File: src/rtl/ascon_dom_pkg.sv
// Shared types and constants for the two-share DOM ASCON permutation control path.
package ascon_dom_pkg;

  typedef enum logic [1:0] {
    IDLE  = 2'd0,
    RND_A = 2'd1,
    RND_B = 2'd2,
    DONE  = 2'd3
  } state_t;

  localparam int MAX_ROUNDS = 12;
  localparam int PA_ROUNDS  = 12;
  localparam int PB_ROUNDS  = 6;
  localparam int RAND_W     = 320;

endpackage

File: src/rtl/ascon_dom_round_scheduler.sv
// Round sequencer for the DOM ASCON permutation: issues round-constant indices and
// commit enables, and paces DOM rounds on the PRNG valid/ready handshake.
module ascon_dom_round_scheduler
  import ascon_dom_pkg::*;
#(
  parameter int MAX_ROUNDS = ascon_dom_pkg::MAX_ROUNDS,
  parameter int DOM_PHASES = 2
) (
  input  logic       clk,
  input  logic       rst,
  input  logic       perm_start,
  input  logic [3:0] perm_rounds,
  input  logic       dom_en,
  input  logic       rand_valid,
  output logic       rand_ready,
  output logic [3:0] rcinit,
  output logic       round_en,
  output logic       passthrough_en,
  output logic       dom_phase,
  output logic       busy,
  output logic       perm_done,
  output logic [3:0] round_cnt,
  output logic       err
);

  localparam int PHASE_W = (DOM_PHASES > 1) ? $clog2(DOM_PHASES) : 1;
  localparam logic [3:0] MAX_R = 4'(MAX_ROUNDS);

  state_t     state;
  logic [3:0] rc;
  logic [3:0] remaining;
  logic       dom_q;
  logic       err_q;
  logic       legal;
  logic       in_round;
  logic [PHASE_W-1:0] phase;

  assign legal    = (perm_rounds != 4'd0) && (perm_rounds <= MAX_R);
  assign in_round = (state == RND_A) || (state == RND_B);
  assign phase    = PHASE_W'(state == RND_B);

  always_ff @(posedge clk) begin
    if (rst) begin
      state     <= IDLE;
      rc        <= 4'd0;
      remaining <= 4'd0;
      dom_q     <= 1'b0;
      err_q     <= 1'b0;
    end else begin
      err_q <= 1'b0;
      case (state)
        IDLE: begin
          if (perm_start) begin
            if (legal) begin
              rc        <= MAX_R - perm_rounds;
              remaining <= perm_rounds;
              dom_q     <= dom_en;
              state     <= RND_A;
            end else begin
              err_q <= 1'b1;
            end
          end
        end
        RND_A: begin
          if (!dom_q) begin
            // Unmasked rounds commit every cycle; clear counters after the last one
            // so rc never steps past the final constant.
            if (remaining == 4'd1) begin
              rc        <= 4'd0;
              remaining <= 4'd0;
              state     <= DONE;
            end else begin
              rc        <= rc + 4'd1;
              remaining <= remaining - 4'd1;
            end
          end else if (rand_valid) begin
            state <= RND_B;
          end
        end
        RND_B: begin
          if (remaining == 4'd1) begin
            rc        <= 4'd0;
            remaining <= 4'd0;
            state     <= DONE;
          end else begin
            rc        <= rc + 4'd1;
            remaining <= remaining - 4'd1;
            state     <= RND_A;
          end
        end
        DONE: begin
          dom_q <= 1'b0;
          state <= IDLE;
        end
        default: state <= IDLE;
      endcase
    end
  end

  // The word is taken only in the share-multiply cycle of a masked round.
  assign rand_ready     = (state == RND_A) && dom_q && rand_valid;
  assign round_en       = ((state == RND_A) && !dom_q) || (state == RND_B);
  assign passthrough_en = !in_round;
  assign dom_phase      = phase[0];
  assign busy           = in_round;
  assign perm_done      = (state == DONE);
  assign rcinit         = in_round ? rc : 4'd0;
  assign round_cnt      = in_round ? remaining : 4'd0;
  assign err            = err_q;

endmodule
File: config.mk
export PLATFORM = asap7
export DESIGN_NAME = ascon_dom_round_scheduler
export DESIGN_NICKNAME = d
export VERILOG_FILES = /design/src/rtl/ascon_dom_pkg.sv /design/src/rtl/ascon_dom_round_scheduler.sv
export SDC_FILE = /design/constraint.sdc
export NUM_CORES = 1
export LEC_CHECK = 0
export ABC_CLOCK_PERIOD_IN_PS = 240
export BUFFER_PORTS_ARGS = -buffer_cell BUFx4_ASAP7_75t_R
export CAP_MARGIN = 20
export CORE_MARGIN = 1
export CORE_UTILIZATION = 35
export CORNER = BC
export DETAILED_ROUTE_END_ITERATION = 7
export PLACE_DENSITY = 0.69
export SETUP_SLACK_MARGIN = 2.0
export SYNTH_ARGS = -nofsm -noshare
export SYNTH_HDL_FRONTEND = slang
export SYNTH_SLANG_ARGS = --single-unit
File: constraint.sdc
# times in ps, capacitances in fF
create_clock -name clk -period 240 [get_ports clk]
set_clock_uncertainty 20 [all_clocks]
set_input_delay 48 -clock clk [delete_from_list [all_inputs] [get_ports clk]]
set_output_delay 48 -clock clk [all_outputs]
set_load 5 [all_outputs]
# Yosys cells after proc, flatten, opt, wreduce, memory -nomap -nowiden
# Index checks and enable logic that the tools add are counted.
# word_totals
regBits,12
in_bits,9
output_inout_bits,15
wordCells,59
# op_classes
addsub,3
magnitude_cmp,1
n_eq_ne,9
mux,23
n_bitwise,2
n_reduce_logical,16
# op_table
op,count
4-bit 2-to-1 mux,10
4-bit case mux with 3 select lines,2
2-bit 2-to-1 mux,6
2-bit case mux with 4 select lines,1
4-bit AND reduction,2
"2-bit inequality test, second input constant",3
"3-bit inequality test, second input constant",2
"4-bit by 1-bit adder with 4-bit output, second input constant",1
"2-bit == test, second input constant",2
"4-bit by 1-bit == test with 1-bit output, second input constant",1
"4-bit less-or-equal comparator, second input constant",1
1-bit logical AND,4
4-bit nonzero test,1
"4-bit by 1-bit subtractor with 4-bit output, second input constant",1
"4-bit subtractor, first input constant",1
1-bit 2-to-1 mux,3
3-bit AND reduction,1
3-bit nonzero test,1
3-bit OR reduction,1
"2-bit by 1-bit == test with 1-bit output, second input constant",1
1-bit zero test,2
2-bit zero test,1
1-bit logical OR,2
1-bit NOT,2
2 further kinds,2

# Depth between registers and ports, before layout
# Gate-level depths: netlist of run 1.
# logic_depth
depth_word,5
mapped_depth,8
ltp_nobuf,6

# Least setup slack after synthesis of run 1
# OpenSTA, ideal clock, no wires.
# synth_timing
kind,input-to-reg
from,input perm_rounds[0]
to,register rc[0]
setup_ps,13.5
arrival_ps,204.8
required_ps,206.5
path_slack_ps,1.7
path_stages,8
path_cell_list,BUFx6f OR4x1 OA211x2 BUFx6f OR3x1 BUFx6f OA211x2 AOI211x1
# synth_via
elab_chain_len,4
word_cells_on_any_way,9
# synth_lines
item,line_no,rtl
"start, declared",ascon_dom_round_scheduler.sv:12,"input logic [3:0] perm_rounds,"
"4-bit subtractor, or another cell as far along",ascon_dom_round_scheduler.sv:55,rc <= MAX_R - perm_rounds;
4-bit 2-to-1 mux or 1-bit logical AND (tied branches),"ascon_dom_round_scheduler.sv:54, ascon_dom_round_scheduler.sv:38",
4-bit 2-to-1 mux or 2-bit inequality test (tied branches),n/a,
4-bit case mux with 3 select lines or 4-bit AND reduction (tied branches),n/a,
"end signal, assigned",ascon_dom_round_scheduler.sv:55,
"end signal, assigned",ascon_dom_round_scheduler.sv:73,rc <= rc + 4'd1;
"end signal, assigned",ascon_dom_round_scheduler.sv:86,rc <= rc + 4'd1;
"end, declared",ascon_dom_round_scheduler.sv:30,logic [3:0] rc;
# Parallel ways exist; a longest one is shown, timed or not. The select of a mux whose other input is x is not followed.
# A chain may end at the register's enable or synchronous reset.

# Final worst setup path of run 1
# layout_timing
from,register state[0]
to,output round_cnt[0]
# layout_via
elab_chain_len,3
word_cells_on_any_way,4
# layout_lines
item,line_no,rtl
"start, declared",ascon_dom_round_scheduler.sv:29,state_t state;
"start signal, assigned",ascon_dom_round_scheduler.sv:44,state <= IDLE;
"start signal, assigned",ascon_dom_round_scheduler.sv:58,state <= RND_A;
"start signal, assigned",ascon_dom_round_scheduler.sv:71,state <= DONE;
2-bit by 1-bit == test with 1-bit output or 2-bit == test (tied branches),ascon_dom_round_scheduler.sv:39,assign in_round = (state == RND_A) || (state == RND_B);
1-bit logical OR (*),ascon_dom_round_scheduler.sv:39,
4-bit 2-to-1 mux (*),ascon_dom_round_scheduler.sv:108,assign round_cnt = in_round ? remaining : 4'd0;
"end, declared",ascon_dom_round_scheduler.sv:22,"output logic [3:0] round_cnt,"
# Every way passes the cells marked *; elsewhere a longest branch is shown, timed or not.

==> results of run 1 <==
==> routing by layer <==
layer	global-route usage [%]	share of wire, %	up-vias
M3	11.2	47	52
M1	-	-	419
M5	2.30	2.9	0
M6	0	0	0
M2	12.4	39	549
M4	2.66	10	9
M7	0	0	-
==> power by group through the flow <==
stage | clock, uW | sequential [uW] | combinational, uW
final | 53.7 | 142 | 301
after detailed placement | 0 | 146 | 289
after global placement | 0 | 145 | 287
after floorplan | 0 | 141 | 230
after global routing | 56.8 | 143 | 312
after CTS | 54.2 | 142 | 295
==> layout make-up <==
cell class | count | area, sq um | area share [%]
tap | 42 | 1.22 | 7.16
timing repair buffer | 38 | 3.75 | 21.9
sequential | 12 | 3.51 | 20.5
multi-input combinational | 72 | 7.83 | 45.7
clock buffer | 4 | 0.335 | 1.96
inverter | 10 | 0.467 | 2.73
==> synthesized netlist by cell type <==
cell,instances
AOI21x1,4
AND2x2,8
DFFHQNx1,12
AO21x1,7
NOR2x1,7
OR2x2,3
OA222x2,2
AO32x1,1
NAND2x1,4
OA21x2,5
AND4x1,2
BUFx6f,3
OA211x2,4
OR3x1,4
BUFx2,4
INVx1,10
XNOR2x2,5
NOR3x1,1
OR4x1,1
AND2x4,1
AO22x1,1
AND3x1,5
AOI211x1,4
OAI21x1,3
==> kinds of logic (layout without fill, tap and decap cells) <==
kind of cell / Yosys count / after routing / synth area share [%]
flops: 12 / 12 / 28.0
compound gates: 31 / 31 / 29.6
simple gates: 36 / 36 / 26.6
xor+xnor: 5 / 5 / 6.42
buf+inv: 17 / 52 / 9.33
==> state kept, by name, indices dropped and copies added (netlist names) <==
register / flops
dom_q: 1
err: 1
rc: 4
remaining: 4
state: 2
==> path summary, 6_finish.rpt <==
check            from           end
max          state[0]  round_cnt[0]
max reg2reg  state[0]  remaining[2]
min reg2reg     rc[3]         rc[3]
min               rst  remaining[3]
==> placed cells by master, fill, tap and decap left out, drive strengths merged <==
cell     n
INV     10
AND2     9
NOR3     1
OA222    2
NOR2     7
AO22     1
OR4      1
DFFHQN  12
XNOR2    5
AOI211   4
AO32     1
OAI21    3
AND3     5
OR3      4
OA21     5
AOI21    4
AND4     2
BUF     42
OA211    4
AO21     7
NAND2    4
OR2      3
==> stage by stage <==
step                utilization, %  worst slack, ps
floorplan                        -             2.32
global placement              48.6             12.7
detailed placement            48.6             10.1
CTS                           49.9             2.55
global route                  50.8             3.55
finish                        50.8             8.54
==> what timing repair did <==
action	in CTS	in global routing
hold buffers	0	0
resized for setup	2	2
setup endpoints to repair	10	2
cloned	0	0
setup buffers	1	3
==> worst reg2reg max path, stage by stage, from the launching register on <==
cell	delay, ps
DFFHQNx2	47
BUFx3	19
AND2x2	17
OA211x2	27
OR3x1	26
BUFx6f	18
AO21x1	18
AOI21x1	9
==> out/qor.txt, run 1 <==
Diodes inserted -> 0
Max-Cap Viols -> 0
R2r worst-path depth -> 7
Top-area cell type share of the netlist area -> 28.0%
RD Place Congestion -> 0.467
Final hold violations -> 0
Worst-Margin Slew -> 41.0 ps
CP peak stage delay -> 47 ps
Detailed Route WL -> 275 um
Sw Share -> 41.0%
Sequential share of the synthesized area -> 28.0%
Core area -> 33.7 sq um
Buf/Inv on CP -> 2
Netlist cell types -> 24
WL/cell -> 1.54 um
Iteration-0 DRC Markers -> 37
Drt pass-1 iters -> 2
Slowest CP cell -> DFFHQNx2
Nature of the critical path startpoint -> register
Vias per inst -> 5.78
Net Sw Power -> 203 uW
Num ports -> 24
Cell area power density -> 29000 nW/um^2
Share of cells above drive strength 1 -> 53.7%
TritonCTS clock tree -> built
Final-report max-slew violation count -> 0
DP Area -> 16.4 sq um
Yosys top cell by area -> DFFHQNx1
Fin cells -> 178
Routed length on M3 -> 129 um
Wl on M2 -> 108 um
Total power -> 496 uW
First-pass GRT wire length -> 442 um
Clock power share -> 10.8%
Total global routing overflow -> 0
Final HPWL from detailed placement -> 220 um
Status -> completed
CTS buffer count -> 3
Critical path's top delay family -> flip-flops
Crit path max fanout -> 9
Area contributors post-synth -> DFFHQNx1 (28%), XNOR2x2 (6.4%), AND2x2 (5.6%)
Syn avg cell area -> 0.124 sq um
Mapped Nets -> 110
Area delta synth->final -> 37.0%
Pin count of the biggest net entering global routing -> 14
Stages on the worst setup path -> 4
IR drop worst, VDD -> 5.01 mV
YS warnings -> 1
Bufs on Longest Clock Path -> 2
Arrival time at the worst endpoint -> 163 ps
Critical path type -> register to primary output
Cells after Synth -> 101
Routed length on M4 -> 28 um
Vias in the first global route -> 967
Clk sinks -> 12
Clk slew on worst S/H paths -> 18 ps
Max_slew headroom -> 87.2%
Placed cells -> 170
H-tree Lvls -> 1
Die height -> 7.97 um
Setup Total Neg Slack -> 0 ps
Vias after detailed routing -> 1029
Worst-Skew Late Latency -> 31 ps
Crit share post-route -> 96.4%
Gate power share -> 60.6%
DRC violations left -> 0
Starting Density -> 37.1%
Fmax -> 4320 MHz
LEAKAGE -> 0.0110 uW
Int Power -> 293 uW
WHS -> 10.8 ps
Antenna Nets Post-Route -> 0
Flops & latches, synth -> 12
CP Capture Type -> primary output
Netlist Area Pre-Place -> 12.5 sq um
CTS Root Cell -> BUFx2
Sequential power share -> 28.6%
Final setup fails -> 0
Cells along the critical path -> XNOR2x2 > INVx2 > AND2x2 > BUFx4
# rows -> 21
FILL cells -> 191
Layout Nets -> 146
CP required -> 172 ps
I/O Buffers -> 23
Total Die Area -> 63.6 sq um
RSZ-0062 raised after global routing -> no
Reg-to-reg slack, setup -> 31 ps
Period minus WS final -> 231 ps
Total track usage -> 5.79%
HP Class -> input pin to register
Die Wd -> 7.97 um
Final Cell Area -> 17.1 sq um
Hold-critical path depth -> 2
(Power assumes the default switching activity.)
==> run 2: changes to the inputs <==
--- a/config.mk
+++ b/config.mk
@@ -11,6 +11,7 @@
 export CORE_MARGIN = 1
 export CORE_UTILIZATION = 35
 export CORNER = BC
+export CTS_BUF_LIST = BUFx4_ASAP7_75t_R BUFx8_ASAP7_75t_R BUFx16f_ASAP7_75t_R
 export DETAILED_ROUTE_END_ITERATION = 7
 export PLACE_DENSITY = 0.69
 export SETUP_SLACK_MARGIN = 2.0
==> run 2 against run 1 <==
Cell count is 0.56% lower; clock-buffer cell count stayed put; sequential power barely moved; largest power group unchanged.
==> out/qor.txt, run 2 (same netlist as run 1, synthesis figures left out) <==
DRC violations left -> 0 (unchanged)
Final HPWL from detailed placement -> 220 um (unchanged)
Busiest grt layer -> M2 (unchanged)
Critical path type -> register to primary output (unchanged)
Clk slew on worst S/H paths -> 13 ps (was 18 ps)
Worst-Skew Late Latency -> 36 ps (was 31 ps)
Commonest non-fill, non-tap cells in the layout -> BUFx4 (26), BUFx3 (12), DFFHQNx1 (11) (was BUFx4 (23), BUFx3 (13), DFFHQNx1 (11))
Fmax -> 4240 MHz (was 4320 MHz)
GR M2 Demand/Resource -> 12.4% (unchanged)
CP Capture Point -> round_cnt[0] (unchanged)
Wl on M2 -> 104 um (was 108 um)
Period minus WS final -> 236 ps (was 231 ps)
Total Die Area -> 63.6 sq um (unchanged)
Commonest non-fill, non-tap cell in the layout -> BUFx4 (unchanged)
Worst r2r src -> state[0] (unchanged)
Vias after detailed routing -> 1037 (was 1029)
RSZ-0062 raised after global routing -> yes (was no)
Total global routing overflow -> 0 (unchanged)
Iteration-0 DRC Markers -> 34 (was 37)
Cell area power density -> 30000 nW/um^2 (was 29000 nW/um^2)
Drt pass-1 iters -> 2 (unchanged)
Crit path setup slack, layout -> 4.30 ps (was 8.54 ps)
FILL cells -> 193 (was 191)
HP Class -> input pin to register (unchanged)
Total track usage -> 5.81% (was 5.79%)
R2r worst-path depth -> 7 (unchanged)
Area delta synth->final -> 37.5% (was 37.0%)
CTS Root Cell -> BUFx4 (was BUFx2)
Bufs on Longest Clock Path -> 2 (unchanged)
CP startpoint -> state[0] (unchanged)
Final-report max-slew violation count -> 0 (unchanged)
Crit path max fanout -> 9 (unchanged)
Max_slew headroom -> 87.2% (about the same)
Worst-Margin Slew -> 40.9 ps (was 41.0 ps)
Layout Nets -> 145 (was 146)
CTS buffer count -> 3 (unchanged)
Sequential Area -> 3.51 sq um (unchanged)
Nature of the critical path startpoint -> register (unchanged)
First-pass GRT wire length -> 442 um (unchanged)
Arrival time at the worst endpoint -> 168 ps (was 163 ps)
Routed length on M4 -> 32 um (was 28 um)
Core area -> 33.7 sq um (unchanged)
H-tree Lvls -> 1 (unchanged)
Die Wd -> 7.97 um (unchanged)
Max-Cap Viols -> 0 (unchanged)
Placement Setup Slack -> 10.1 ps (unchanged)
Detailed Route WL -> 270 um (was 275 um)
Vias per inst -> 5.86 (was 5.78)
CP required -> 172 ps (about the same)
# rows -> 21 (unchanged)
Status -> completed (unchanged)
Die height -> 7.97 um (unchanged)
Grt M4 use -> 2.66% (unchanged)
Multi-input gate area -> 7.83 sq um (unchanged)
WL/cell -> 1.53 um (was 1.54 um)
Diodes inserted -> 0 (unchanged)
Vias in the first global route -> 975 (was 967)
Share of cells above drive strength 1 -> 53.3% (was 53.7%)
Final setup fails -> 0 (unchanged)
Final hold violations -> 0 (unchanged)
Reg-to-reg slack, setup -> 32 ps (was 31 ps)
CP Capture Type -> primary output (unchanged)
Crit share post-route -> 98.2% (was 96.4%)
M3 usage -> 11.3% (was 11.2%)
I/O Buffers -> 23 (unchanged)
Antenna Nets Post-Route -> 0 (unchanged)
TritonCTS clock tree -> built (unchanged)
Clk sinks -> 12 (unchanged)
Routed length on M3 -> 126 um (was 129 um)
Biggest regs -> rc: 4 flops, remaining: 4 flops, state: 2 flops (unchanged)
LEAKAGE -> 0.0110 uW (about the same)
Total power -> 516 uW (was 496 uW)
IR drop worst, VDD -> 5.11 mV (was 5.01 mV)
RD Place Congestion -> 0.467 (unchanged)
Pin count of the biggest net entering global routing -> 14 (unchanged)
Starting Density -> 37.1% (unchanged)
Num ports -> 24 (unchanged)
Reg2Reg Capture Point -> remaining[1] (was remaining[2])
[run 2: through the flow]
stage	util [%]	cells	TNS, ps	hold WS [ps]	cell area [sq um]
global route	51.0	177	-0.0136	6.56	17.2
finish	51.0	177	0	6.41	17.2
global placement	48.6	170	0	26.8	16.4
detailed placement	48.6	170	0	27.5	16.4
floorplan	-	101	0	25.1	12.6
CTS	50.6	176	0	6.65	17.0
[run 2: timing repair]
item	CTS	global route
resized for setup	2	2
pin swaps	1	1
hold buffers	0	0
setup buffers	2	1
endpoints found under the setup margin	11	7
[run 2: where the power goes]
group	leakage (uW)	internal, uW	switching [uW]	total [uW]
Combinational	0.00866	152	146	299
Clock	0.000381	48.4	26.6	75.0
Sequential	0.00198	113	29.5	142
Total	0.0110	313	202	516
[run 2: critical path, cell delays in order (launching register included)]
cell	delay (ps)
DFFHQNx2	46
XNOR2x2	30
INVx2	14
AND2x2	20
BUFx4	21
[run 2: cell type report]
cell class / count / area share [%]
clock buffers: 4 / 2.80
inverters: 10 / 2.72
flip-flops and latches: 12 / 20.5
well taps: 42 / 7.13
multi-input cells: 72 / 45.6
repair buffers: 37 / 21.3
[run 2: how the worst min path moves through the flow]
| stage | from | end | slack [ps] | cells after the start |
|---|---|---|---|---|
| 3_3_place_gp | rc[3] | rc[3] | 27 | 1 |
| 5_1_grt | rst | remaining[3] | 7 | 2 |
| 6_report | rst | remaining[3] | 6 | 2 |
| 2_1_floorplan | rc[3] | rc[3] | 25 | 1 |
| 3_5_place_dp | rc[3] | rc[3] | 28 | 1 |
| 4_1_cts | rst | remaining[3] | 7 | 2 |
[run 2: metal layers]
| metal | vias up | share of wire (%) |
|---|---|---|
| M1 | 417 | - |
| M2 | 549 | 39 |
| M5 | 0 | 3.0 |
| M4 | 9 | 12 |
| M3 | 62 | 47 |
| M7 | - | 0 |
| M6 | 0 | 0 |
==> run 3: changes to the inputs <==
--- a/config.mk
+++ b/config.mk
@@ -5,6 +5,7 @@
 export SDC_FILE = /design/constraint.sdc
 export NUM_CORES = 1
 export LEC_CHECK = 0
+export ABC_AREA = 1
 export ABC_CLOCK_PERIOD_IN_PS = 240
 export BUFFER_PORTS_ARGS = -buffer_cell BUFx4_ASAP7_75t_R
 export CAP_MARGIN = 20
@@ -13,7 +14,7 @@
 export CORNER = BC
 export CTS_BUF_LIST = BUFx4_ASAP7_75t_R BUFx8_ASAP7_75t_R BUFx16f_ASAP7_75t_R
 export DETAILED_ROUTE_END_ITERATION = 7
-export PLACE_DENSITY = 0.69
+export PLACE_DENSITY = 0.67
 export SETUP_SLACK_MARGIN = 2.0
 export SYNTH_ARGS = -nofsm -noshare
 export SYNTH_HDL_FRONTEND = slang
==> run 3 against run 2 <==
Register-to-register slack barely moved; maximum frequency rose by 1.1%; cell count rose by 23%; area after synthesis rose by 23%; sequential share of layout area fell by 3.1 points; via count rose by 9.4%; total power rose by 50%.
==> out/qor.txt, run 3 <==
Status -> completed (unchanged)
Worst-Skew Late Latency -> 37 ps (was 36 ps)
Detailed Route WL -> 293 um (was 270 um)
Period minus WS final -> 233 ps (was 236 ps)
Mapped Nets -> 144 (was 110)
Fmax -> 4290 MHz (was 4240 MHz)
Core area -> 42.7 sq um (was 33.7 sq um)
Sequential power share -> 20.2% (was 27.6%)
Clk sinks -> 12 (unchanged)
Area contributors post-synth -> DFFHQNx1 (23%), OAI21x1 (11%), NAND2x1 (10%) (was DFFHQNx1 (28%), XNOR2x2 (6.4%), AND2x2 (5.6%))
R2r worst-path depth -> 7 (unchanged)
Critical path type -> register to primary output (unchanged)
Gate power share -> 69.9% (was 57.9%)
Top-area cell type share of the netlist area -> 22.8% (was 28.0%)
Syn avg cell area -> 0.114 sq um (was 0.124 sq um)
Die Wd -> 8.62 um (was 7.97 um)
Cts hold-fix bufs -> 0 (unchanged)
Setup Total Neg Slack -> 0 ps (unchanged)
Cells along the critical path -> XOR2x2 > BUFx3 > BUFx4 (was XNOR2x2 > INVx2 > AND2x2 > BUFx4)
Max_slew headroom -> 78.5% (was 87.2%)
Vias in the first global route -> 1135 (was 975)
Final HPWL from detailed placement -> 234 um (was 220 um)
Reg-to-reg slack, setup -> 32 ps (about the same)
IR drop worst, VDD -> 5.79 mV (was 5.11 mV)
CTS Root Cell -> BUFx4 (unchanged)
Flops & latches, synth -> 12 (unchanged)
Drt pass-1 iters -> 2 (unchanged)
Final-report max-slew violation count -> 0 (unchanged)
Reg2Reg Capture Point -> remaining[3] (was remaining[1])
Yosys top cell by area -> DFFHQNx1 (unchanged)
Sequential share of the synthesized area -> 22.8% (was 28.0%)
Bufs on Longest Clock Path -> 2 (unchanged)
CP Capture Type -> primary output (unchanged)
Diodes inserted -> 0 (unchanged)
Layout Nets -> 179 (was 145)
Cells after Synth -> 135 (was 101)
WHS -> 8.59 ps (was 6.41 ps)
Cell area power density -> 38200 nW/um^2 (was 30000 nW/um^2)
RSZ-0062 raised after global routing -> no (was yes)
Num ports -> 24 (unchanged)
Clock power share -> 9.9% (was 14.5%)
CTS buffer count -> 3 (unchanged)
Final hold violations -> 0 (unchanged)
Netlist Area Pre-Place -> 15.3 sq um (was 12.5 sq um)
Biggest regs -> rc: 4 flops, remaining: 4 flops, state: 2 flops (unchanged)
HP Class -> input pin to register (unchanged)
Slowest CP cell -> DFFHQNx2 (unchanged)
Total track usage -> 5.14% (was 5.81%)
Total global routing overflow -> 0 (unchanged)
YS warnings -> 1 (unchanged)
Net Sw Power -> 367 uW (was 202 uW)
Top_reg_cell synth -> DFFHQNx1 (unchanged)
DRC violations left -> 0 (unchanged)
Crit share post-route -> 97.1% (was 98.2%)
Wl on M2 -> 115 um (was 104 um)
Vias after detailed routing -> 1134 (was 1037)
Netlist cell types -> 22 (was 24)
WHS Endpoint -> remaining[0] (was remaining[3])
Arrival time at the worst endpoint -> 165 ps (was 168 ps)
Commonest non-fill, non-tap cells in the layout -> BUFx4 (23), INVx1 (20), NAND2x1 (18) (was BUFx4 (26), BUFx3 (12), DFFHQNx1 (11))
WL/cell -> 1.35 um (was 1.53 um)
Asr flop ratio synth -> 0% (unchanged)
Hold-critical path depth -> 2 (unchanged)
I/O Buffers -> 23 (unchanged)
Count leader, synth -> INVx1 (was DFFHQNx1)
Final Cell Area -> 20.3 sq um (was 17.2 sq um)
Clk slew on worst S/H paths -> 13 ps (about the same)
# rows -> 24 (was 21)
Die height -> 8.62 um (was 7.97 um)
CP required -> 172 ps (about the same)
Pin count of the biggest net entering global routing -> 11 (was 14)
H-tree Lvls -> 1 (unchanged)
Share of cells above drive strength 1 -> 36.7% (was 53.3%)
Sw Share -> 47.3% (was 39.2%)
Final core utilization -> 47.5% (was 51.0%)
Worst-Margin Slew -> 68.9 ps (was 40.9 ps)
Crit path max fanout -> 6 (was 9)
RD Place Congestion -> 0.501 (was 0.467)
DP Area -> 19.2 sq um (was 16.4 sq um)
Total Die Area -> 74.2 sq um (was 63.6 sq um)
Routed length on M4 -> 26 um (was 32 um)
Antenna Nets Post-Route -> 0 (unchanged)
Vias per inst -> 5.23 (was 5.86)
Starting Density -> 35.9% (was 37.1%)
Area delta synth->final -> 32.3% (was 37.5%)
LEAKAGE -> 0.0129 uW (was 0.0110 uW)
First-pass GRT wire length -> 494 um (was 442 um)
Hold_sp -> rst (unchanged)
Iteration-0 DRC Markers -> 10 (was 34)
Routed length on M3 -> 144 um (was 126 um)
Worst r2r src -> state[0] (unchanged)
Int Power -> 408 uW (was 313 uW)
Max-Cap Viols -> 0 (unchanged)
Commonest non-fill, non-tap cell in the layout -> BUFx4 (unchanged)
TritonCTS clock tree -> built (unchanged)
Nature of the critical path startpoint -> register (unchanged)
CP peak stage delay -> 54 ps (was 46 ps)
Final setup fails -> 0 (unchanged)
Top post-synthesis cells by count -> INVx1 (21), NAND2x1 (18), NOR2x1 (17), OAI21x1 (15), AOI21x1 (13) (was DFFHQNx1 (12), INVx1 (10), AND2x2 (8), AO21x1 (7), NOR2x1 (7))
==> run 3: changes by cell type after synthesis, moves of 4 or more <==
cell     before  now
NAND2x1       4   18
OA211x2       4    0
OR3x1         4    0
XOR2x2        0    6
NOR2x1        7   17
AOI21x1       4   13
INVx1        10   21
OAI21x1       3   15
OA21x2        5    0
==> run 3: area by class of cell <==
| class | count | area (sq um) |
|---|---|---|
| clock buffer | 4 | 0.481 |
| multi-input combinational | 98 | 10.6 |
| tap | 48 | 1.40 |
| timing repair buffer | 32 | 3.18 |
| inverter | 23 | 1.09 |
| sequential | 12 | 3.51 |
| fill | 222 | 22.4 |
==> run 3: cells by family (layout without fill, tap and decap cells) <==
group | count (synthesis) | count (layout) | synth area share, %
compound gates | 33 | 33 | 24.7
simple gates | 56 | 56 | 35.0
flops | 12 | 12 | 22.8
buf+inv | 26 | 59 | 9.04
xor+xnor | 8 | 9 | 8.37
==> run 3: power groups by stage <==
stage	sequential (uW)	combinational (uW)	clock, uW
final	156	542	76.6
after detailed placement	158	514	0
after global routing	158	565	78.7
after CTS	156	542	76.2
after floorplan	154	420	0
after global placement	157	511	0
==> run 3: critical path, delay by kind of cell, from the launching register on <==
family | cells | cell delay (ps)
buffers and inverters | 2 | 37
xor gates and xnor gates | 1 | 35
DFF | 1 | 54
==> run 3: worst max path at each step <==
| stage | start | end | slack [ps] | cells after the start |
|---|---|---|---|---|
| final | state[0] | busy | 7 | 3 |
| after global routing | state[0] | busy | 4 | 3 |
| after CTS | state[0] | passthrough_en | 3 | 4 |
| after detailed placement | perm_rounds[0] | remaining[3] | 24 | 8 |
| after global placement | perm_rounds[0] | remaining[3] | 28 | 8 |
| after floorplan | state[1] | rcinit[1] | 28 | 3 |
==> run 3: per-layer routing <==
metal	share of wire, %	track usage (%)	up-vias
M7	0	0	-
M2	39	11.0	596
M3	49	10.2	43
M5	2.0	1.25	0
M6	0	0	0
M1	-	-	487
M4	8.9	2.50	8
==> run 3: repair_timing <==
item,4_1_cts,5_1_grt
endpoints found under the setup margin,11,5
resized for setup,1,4
pin swaps,1,1
setup buffers,4,0
cloned,1,0
==> run 3: per-stage QoR <==
stage	cells	power, uW	setup WS [ps]
after global routing	217	802	3.58
after global placement	208	669	27.7
after floorplan	135	573	28.0
after CTS	217	775	2.55
final	217	774	6.85
after detailed placement	208	671	24.4
